--- src/rtl/mem_arbiter_if.sv ---
// Shared mem_unit encodings and the requester/mem_unit bundle seen by mem_arbiter.
// The arbiter takes the slave modport; the requester/memory side takes master.
package mem_arbiter_pkg;
    localparam int unsigned BYTE_W  = 8;
    localparam int unsigned OWNER_W = 2;

    typedef enum logic [1:0] {
        MEM_NOP   = 2'd0,
        MEM_READ  = 2'd1,
        MEM_WRITE = 2'd2
    } mem_op_e;

    typedef enum logic [1:0] {
        MEM_FROM_ACC    = 2'd0,
        MEM_FROM_ALU    = 2'd1,
        MEM_FROM_LOADER = 2'd2,
        MEM_FROM_CACHE  = 2'd3
    } mem_src_e;

    typedef enum logic [1:0] {
        ADDR_FROM_HEAD   = 2'd0,
        ADDR_FROM_ALU    = 2'd1,
        ADDR_FROM_LOADER = 2'd2,
        ADDR_FROM_CACHE  = 2'd3
    } mem_addr_e;

    typedef logic [OWNER_W-1:0] owner_t;

    localparam owner_t OWN_NONE   = 2'd0;
    localparam owner_t OWN_LOADER = 2'd1;
    localparam owner_t OWN_CORE   = 2'd2;
    localparam owner_t OWN_CACHE  = 2'd3;
endpackage

interface mem_arbiter_if;
    import mem_arbiter_pkg::*;

    logic              loader_req;
    logic              loader_we;
    logic              loader_gnt;
    logic              core_req;
    logic              core_we;
    mem_src_e          core_src;
    mem_addr_e         core_addr;
    logic              core_gnt;
    logic              cache_req;
    logic              cache_we;
    logic              cache_gnt;
    mem_op_e           mem_op;
    mem_src_e          mem_src;
    mem_addr_e         mem_addr;
    logic [BYTE_W-1:0] mem_out;
    logic [BYTE_W-1:0] rd_data;
    logic              rd_valid;
    owner_t            rd_owner;
    logic              busy;

    modport slave (
        input  loader_req, loader_we, core_req, core_we, core_src, core_addr,
               cache_req, cache_we, mem_out,
        output loader_gnt, core_gnt, cache_gnt, mem_op, mem_src, mem_addr,
               rd_data, rd_valid, rd_owner, busy
    );

    modport master (
        output loader_req, loader_we, core_req, core_we, core_src, core_addr,
               cache_req, cache_we, mem_out,
        input  loader_gnt, core_gnt, cache_gnt, mem_op, mem_src, mem_addr,
               rd_data, rd_valid, rd_owner, busy
    );
endinterface

--- src/rtl/mem_arbiter.sv ---
// Single-beat arbiter in front of mem_unit: loader > core > cache with a core burst
// cap while cache waits; one access in flight, read data returned tagged with owner.
module mem_arbiter
    import mem_arbiter_pkg::*;
#(
    parameter int unsigned READ_LAT   = 1,
    parameter int unsigned CORE_BURST = 4
) (
    input  logic         clk,
    input  logic         reset,
    mem_arbiter_if.slave bus
);

    localparam int unsigned LAT_W   = (READ_LAT > 1) ? $clog2(READ_LAT) : 1;
    localparam int unsigned BURST_W = $clog2(CORE_BURST + 1);

    typedef enum logic [1:0] {
        ST_IDLE    = 2'd0,
        ST_ISSUE   = 2'd1,
        ST_RD_WAIT = 2'd2
    } state_e;

    state_e               state_q;
    logic [LAT_W-1:0]     lat_q;
    logic [BURST_W-1:0]   burst_q;
    logic [BURST_W-1:0]   burst_d;
    owner_t               owner_q;
    logic                 rd_q;
    logic                 loader_gnt_q;
    logic                 core_gnt_q;
    logic                 cache_gnt_q;
    mem_op_e              mem_op_q;
    mem_src_e             mem_src_q;
    mem_addr_e            mem_addr_q;
    logic                 rd_valid_q;
    owner_t               rd_owner_q;
    logic                 busy_q;

    logic                 last_wait_c;
    logic                 arb_en_c;
    logic                 burst_full_c;
    owner_t               win_c;
    logic                 win_we_c;

    // Arbitration: open in IDLE, after a write issue, and in the final read-wait cycle.
    always_comb begin
        last_wait_c  = (state_q == ST_RD_WAIT) && (lat_q == '0);
        arb_en_c     = (state_q == ST_IDLE) || ((state_q == ST_ISSUE) && !rd_q) || last_wait_c;
        burst_full_c = (burst_q == BURST_W'(CORE_BURST));

        win_c = OWN_NONE;
        if (bus.loader_req) begin
            win_c = OWN_LOADER;
        end else if (bus.core_req && !(bus.cache_req && burst_full_c)) begin
            win_c = OWN_CORE;
        end else if (bus.cache_req) begin
            win_c = OWN_CACHE;
        end

        case (win_c)
            OWN_LOADER: win_we_c = bus.loader_we;
            OWN_CORE:   win_we_c = bus.core_we;
            OWN_CACHE:  win_we_c = bus.cache_we;
            default:    win_we_c = 1'b0;
        endcase
    end

    // Core grants are only counted against a waiting cache; any idle cache cycle forgives them.
    always_comb begin
        burst_d = burst_q;
        if (!bus.cache_req) begin
            burst_d = '0;
        end else if (arb_en_c && (win_c == OWN_CACHE)) begin
            burst_d = '0;
        end else if (arb_en_c && (win_c == OWN_CORE) && !burst_full_c) begin
            burst_d = burst_q + BURST_W'(1);
        end
    end

    always_ff @(posedge clk or negedge reset) begin
        if (!reset) begin
            state_q      <= ST_IDLE;
            lat_q        <= '0;
            burst_q      <= '0;
            owner_q      <= OWN_NONE;
            rd_q         <= 1'b0;
            loader_gnt_q <= 1'b0;
            core_gnt_q   <= 1'b0;
            cache_gnt_q  <= 1'b0;
            mem_op_q     <= MEM_NOP;
            mem_src_q    <= MEM_FROM_ACC;
            mem_addr_q   <= ADDR_FROM_HEAD;
            rd_valid_q   <= 1'b0;
            rd_owner_q   <= OWN_NONE;
            busy_q       <= 1'b0;
        end else begin
            loader_gnt_q <= 1'b0;
            core_gnt_q   <= 1'b0;
            cache_gnt_q  <= 1'b0;
            mem_op_q     <= MEM_NOP;
            mem_src_q    <= MEM_FROM_ACC;
            mem_addr_q   <= ADDR_FROM_HEAD;
            rd_valid_q   <= 1'b0;
            rd_owner_q   <= OWN_NONE;
            burst_q      <= burst_d;

            if (arb_en_c) begin
                if (win_c != OWN_NONE) begin
                    state_q  <= ST_ISSUE;
                    busy_q   <= 1'b1;
                    owner_q  <= win_c;
                    rd_q     <= !win_we_c;
                    mem_op_q <= win_we_c ? MEM_WRITE : MEM_READ;
                    case (win_c)
                        OWN_LOADER: begin
                            loader_gnt_q <= 1'b1;
                            mem_src_q    <= MEM_FROM_LOADER;
                            mem_addr_q   <= ADDR_FROM_LOADER;
                        end
                        OWN_CORE: begin
                            core_gnt_q <= 1'b1;
                            mem_src_q  <= bus.core_src;
                            mem_addr_q <= bus.core_addr;
                        end
                        default: begin
                            cache_gnt_q <= 1'b1;
                            mem_src_q   <= MEM_FROM_CACHE;
                            mem_addr_q  <= ADDR_FROM_CACHE;
                        end
                    endcase
                end else begin
                    state_q <= ST_IDLE;
                    busy_q  <= 1'b0;
                end
            end else if (state_q == ST_ISSUE) begin
                // Read issue: rd_valid lands exactly in the last wait cycle.
                state_q <= ST_RD_WAIT;
                busy_q  <= 1'b1;
                lat_q   <= LAT_W'(READ_LAT - 1);
                if (READ_LAT == 1) begin
                    rd_valid_q <= 1'b1;
                    rd_owner_q <= owner_q;
                end
            end else begin
                busy_q <= 1'b1;
                lat_q  <= lat_q - LAT_W'(1);
                if (lat_q == LAT_W'(1)) begin
                    rd_valid_q <= 1'b1;
                    rd_owner_q <= owner_q;
                end
            end
        end
    end

    assign bus.loader_gnt = loader_gnt_q;
    assign bus.core_gnt   = core_gnt_q;
    assign bus.cache_gnt  = cache_gnt_q;
    assign bus.mem_op     = mem_op_q;
    assign bus.mem_src    = mem_src_q;
    assign bus.mem_addr   = mem_addr_q;
    assign bus.rd_valid   = rd_valid_q;
    assign bus.rd_owner   = rd_owner_q;
    assign bus.busy       = busy_q;
    assign bus.rd_data    = bus.mem_out;

endmodule

--- src/flat_wrapper.sv ---
// flat-port wrapper written by rule: the top's interface ports become plain ports
module mem_arbiter_flat import mem_arbiter_pkg::*;
#(
    parameter int unsigned READ_LAT   = 1,
    parameter int unsigned CORE_BURST = 4
)
  (clk, reset, bus_loader_req, bus_loader_we, bus_core_req, bus_core_we, bus_core_src, bus_core_addr, bus_cache_req, bus_cache_we, bus_mem_out, bus_loader_gnt, bus_core_gnt, bus_cache_gnt, bus_mem_op, bus_mem_src, bus_mem_addr, bus_rd_data, bus_rd_valid, bus_rd_owner, bus_busy);
  mem_arbiter_if bus_i ();
  input  logic clk;
  input  logic reset;
  input wire logic [$bits(bus_i.loader_req)-1:0] bus_loader_req;
  input wire logic [$bits(bus_i.loader_we)-1:0] bus_loader_we;
  input wire logic [$bits(bus_i.core_req)-1:0] bus_core_req;
  input wire logic [$bits(bus_i.core_we)-1:0] bus_core_we;
  input wire logic [$bits(bus_i.core_src)-1:0] bus_core_src;
  input wire logic [$bits(bus_i.core_addr)-1:0] bus_core_addr;
  input wire logic [$bits(bus_i.cache_req)-1:0] bus_cache_req;
  input wire logic [$bits(bus_i.cache_we)-1:0] bus_cache_we;
  input wire logic [$bits(bus_i.mem_out)-1:0] bus_mem_out;
  output wire logic [$bits(bus_i.loader_gnt)-1:0] bus_loader_gnt;
  output wire logic [$bits(bus_i.core_gnt)-1:0] bus_core_gnt;
  output wire logic [$bits(bus_i.cache_gnt)-1:0] bus_cache_gnt;
  output wire logic [$bits(bus_i.mem_op)-1:0] bus_mem_op;
  output wire logic [$bits(bus_i.mem_src)-1:0] bus_mem_src;
  output wire logic [$bits(bus_i.mem_addr)-1:0] bus_mem_addr;
  output wire logic [$bits(bus_i.rd_data)-1:0] bus_rd_data;
  output wire logic [$bits(bus_i.rd_valid)-1:0] bus_rd_valid;
  output wire logic [$bits(bus_i.rd_owner)-1:0] bus_rd_owner;
  output wire logic [$bits(bus_i.busy)-1:0] bus_busy;
  assign bus_i.loader_req = bus_loader_req;
  assign bus_i.loader_we = bus_loader_we;
  assign bus_i.core_req = bus_core_req;
  assign bus_i.core_we = bus_core_we;
  assign bus_i.core_src = bus_core_src;
  assign bus_i.core_addr = bus_core_addr;
  assign bus_i.cache_req = bus_cache_req;
  assign bus_i.cache_we = bus_cache_we;
  assign bus_i.mem_out = bus_mem_out;
  assign bus_loader_gnt = bus_i.loader_gnt;
  assign bus_core_gnt = bus_i.core_gnt;
  assign bus_cache_gnt = bus_i.cache_gnt;
  assign bus_mem_op = bus_i.mem_op;
  assign bus_mem_src = bus_i.mem_src;
  assign bus_mem_addr = bus_i.mem_addr;
  assign bus_rd_data = bus_i.rd_data;
  assign bus_rd_valid = bus_i.rd_valid;
  assign bus_rd_owner = bus_i.rd_owner;
  assign bus_busy = bus_i.busy;
  mem_arbiter #(.READ_LAT(READ_LAT), .CORE_BURST(CORE_BURST)) u_core (.clk(clk), .reset(reset), .bus(bus_i));
endmodule
--- config.mk ---
export PLATFORM = asap7
export DESIGN_NAME = mem_arbiter_flat
export DESIGN_NICKNAME = d
export VERILOG_FILES = /design/src/rtl/mem_arbiter_if.sv /design/src/rtl/mem_arbiter.sv /design/src/flat_wrapper.sv
export SDC_FILE = /design/constraint.sdc
export NUM_CORES = 1
export LEC_CHECK = 0
export BUFFER_PORTS_ARGS = -buffer_cell BUFx2_ASAP7_75t_R
export CELL_PAD_IN_SITES_DETAIL_PLACEMENT = 0
export CELL_PAD_IN_SITES_GLOBAL_PLACEMENT = 1
export CORE_MARGIN = 2.5
export CORE_UTILIZATION = 40
export CORNER = BC
export CTS_CLUSTER_DIAMETER = 40
export DETAILED_ROUTE_END_ITERATION = 6
export PLACE_DENSITY_LB_ADDON = 0.1
export SYNTH_ARGS = -nofsm -noshare
export SYNTH_HDL_FRONTEND = slang
export SYNTH_SLANG_ARGS = --single-unit
--- constraint.sdc ---
# times in ps, capacitances in fF
create_clock -name clk -period 160 [get_ports clk]
set_clock_uncertainty 5 [all_clocks]
set_input_delay 32 -clock clk [delete_from_list [all_inputs] [get_ports clk]]
set_output_delay 32 -clock clk [all_outputs]
set_load 5 [all_outputs]
==> qor.csv <==
stage,metric,value,unit
sta,max_slew_margin,0.7855,
logic_synthesis,netlist_area,15.95,um^2
clock_network,cts.htree.levels,1,
routing,wl,329,um
setup_path,crit_cells,4,
power,p_leak,0.009544,uW
sta,fmax,6.278,GHz
clock_network,cts_buffers,3,
setup_path,timing.rr.end,u_core.burst_q[1],
routing,drc,0,
sta,fin_ws,0.7105,ps
setup_path,rr_startpoint,u_core.state_q[1],
setup_path,crit_buf_inv,0,
sta,period_needed,159.3,ps
placed_design,dp_slack,-0.4037,ps
placed_design,dp_hpwl,278.1,um
setup_path,cpMaxStageDelayCell,DFFASRHQNx1,
setup_path,end_kind,register,
clock_network,clkTransAtPathRegs,27,ps
worst_hold_path,hp-class,in -> reg,
logic_synthesis,ys_ff_latch,22,
die,dieWidth,11.31,um
cells_and_area,multi_input_area,5.876,um^2
die,dieArea,128.0,um^2
sta,hold_viol,0,
routing,routedWlPerCell,1.605,um
sta,layout_worst_path_cycle_share,0.9956,
placed_design,gp_congestion,0.4770,
setup_path,path_cells,"AOI21x1, OR3x2, NOR2x2, AO32x1",
worst_hold_path,hold_end,u_core.bus.mem_addr[0],
logic_synthesis,synth_warnings,1,
die,core,37.21,um^2
global_routing,grt_remaining_overflow,0,
clock_network,tritoncts,built,
routing,vias,1064,
die,num_rows,22,
logic_synthesis,synth_cell_types,27,
logic_synthesis,syn_inst,106,
sta,setup_viol_count_final,0,
setup_path,critPathKind,reg -> reg,
die,pin_count,41,
cells_and_area,syn2layout_area_growth,30.89,%
routing,via_per_inst,5.190,
sta,worst_pin_slew,68.64,ps
clock_network,clk_path_buf_depth,2,
routing,firstDrtPassIters,2,
logic_synthesis,synth_seq_area_share,0.5229,
worst_hold_path,hold_path.startpoint,bus_core_addr[0],
flow_run,maxCapViolations,0,
logic_synthesis,yosysTopAreaCellShare,0.5229,
power,power.density,42690,nW/um^2
routing,dr.first_iter.drc_count,32,
logic_synthesis,syn_area_per_cell,0.1505,um^2
status,status,"complete, no violations",
global_routing,first_global_vias,1023,
routing,ant_nets,0,
clock_network,worstSkewPairLatency,35,ps
cells_and_area,nets,182,
setup_path,required,177,ps
global_routing,grt_max_degree,23,
placed_design,port_buffers,24,
worst_hold_path,holdPathStages,2,
logic_synthesis,synth_top_area_cell,DFFASRHQNx1,
global_routing,grt_use_total,0.03190,
logic_synthesis,ys_top_cells_by_area,"DFFASRHQNx1 52%, INVx1 5.2%, BUFx2 4.1%, AOI21x1 3.7%, AND2x2 3.3%",
power,total_power,891.2,uW
setup_path,worstSetupStartpointType,register,
setup_path,r2r_cells,4,
setup_path,cp_max_fo,5,
cells_and_area,drive_above_1_share,0.4161,
setup_path,crit_family,flip-flops,
cells_and_area,fillCellCount,198,
power,ir_drop,8.015,mV
cells_and_area,num_antenna_cells,0,
cells_and_area,regArea,8.340,um^2
clock_network,root_buffer,BUFx2,
sta,slew_viol_final,0,
sta,rsz0062_at_grt,yes,
setup_path,cp_data_arrival_time,176,ps
die,die_y,11.31,um
setup_path,r2r_setup_slack,0.7,ps
clock_network,clock_sinks,22,
setup_path,max_stage_delay,58,ps
cells_and_area,fin_util,0.5611,
global_routing,grt_pass1_wl,508,um
die,initial_core_util,0.4287,
-- where the power goes --
| part | leakage [uW] | total (uW) | switching [uW] | internal (uW) |
|---|---|---|---|---|
| logic | 0.00680 | 451 | 246 | 205 |
| registers | 0.00246 | 325 | 43.9 | 281 |
| clock network | 0.000283 | 116 | 62.1 | 53.7 |
-- worst max-delay path by stage --
stage                            startpoint                endpoint  slack, ps
final                     u_core.state_q[1]       u_core.burst_q[1]        0.7
after global routing      u_core.state_q[1]       u_core.burst_q[2]         -3
after CTS                 u_core.state_q[1]       u_core.burst_q[1]        0.5
after detailed placement  u_core.state_q[1]       u_core.burst_q[1]       -0.4
after global placement    u_core.state_q[1]       u_core.burst_q[2]          1
after floorplan           u_core.state_q[1]  u_core.bus.mem_addr[0]          5
-- metal layers --
metal | wire length, um | part of all wire | vias up | global-route usage
M1 | - | - | 421 | -
M2 | 114 | 0.35 | 560 | 0.05937
M3 | 134 | 0.41 | 53 | 0.05377
M4 | 48 | 0.15 | 30 | 0.02458
M5 | 32 | 0.097 | 0 | 0.02185
M6 | 0 | 0 | 0 | 0
M7 | 0 | 0 | - | 0
-- layout make-up --
type / count / area share
well taps: 44 / 0.06145
clock buffers: 4 / 0.01885
tie cells: 22 / 0.04609
repair buffers: 40 / 0.1501
flip-flops and latches: 22 / 0.3994
multi-input cells: 53 / 0.2814
inverters: 20 / 0.04260
-- cell usage after synthesis (all sizes together) --
library cell / number
AOI21: 5
NAND2: 3
OA211: 3
AND2: 7
TIEHI: 1
OR3: 3
AND4: 1
DFFASRHQN: 22
INV: 20
OR2: 3
OAI21: 1
AOI211: 1
OA21: 3
AO21: 4
OA31: 1
AND5: 1
BUF: 10
AO31: 1
NOR3: 1
AND3: 4
AO32: 3
NOR2: 8
-- state kept, by name (all words and copies together) (netlist names) --
register / count
u_core.bus.loader_gnt: 1
u_core.bus.rd_owner: 2
u_core.bus.mem_src: 2
u_core.lat_q: 1
u_core.bus.mem_op: 2
u_core.owner_q: 2
u_core.rd_q: 1
u_core.bus.mem_addr: 2
u_core.bus.cache_gnt: 1
u_core.bus.busy: 1
u_core.state_q: 2
u_core.bus.rd_valid: 1
u_core.burst_q: 3
u_core.bus.core_gnt: 1
-- stage by stage --
stage / std cells / TNS [ps] / hold WS [ps] / instance area (um^2)
after CTS: 204 / 0 / 8.098 / 20.79
after floorplan: 127 / 0 / 10.10 / 16.87
final: 205 / 0 / 8.751 / 20.88
after detailed placement: 196 / -0.5483 / 36.58 / 20.06
after global routing: 205 / -10.76 / 5.925 / 20.88
after global placement: 196 / 0 / 36.28 / 20.06
-- timing repair --
action                                 in CTS  in global routing
hold buffers                                1                  0
pin swaps                                   1                  0
setup endpoints to repair                   4                  6
endpoints found under the hold margin      22                  0
setup buffers                               3                  1
gates resized for setup                     0                  0
-- cells by family after synthesis --
logic type | share of synthesized area
other | 0.002742
buffers and inverters | 0.1060
AOI/OAI and AO/OA | 0.1682
and+or+nand+nor | 0.2002
DFF | 0.5229
-- cells in the final DEF, fill, tap and decap left out, drive strengths merged, types with 3 or more instances in the layout --
master	instances
BUF	44
DFFASRHQN	22
TIEHI	22
INV	20
NOR2	8
AND2	7
AOI21	5
AND3	4
AO21	4
OR2	3
OA211	3
NAND2	3
AO32	3
OA21	3
OR3	3
-- worst register-to-register path, stage by stage, from the launching register on --
cell	delay [ps]
DFFASRHQNx1	58
AOI21x1	16
OR3x2	34
NOR2x2	14
AO32x1	20
Note: power is estimated with default switching activity, not from simulation.
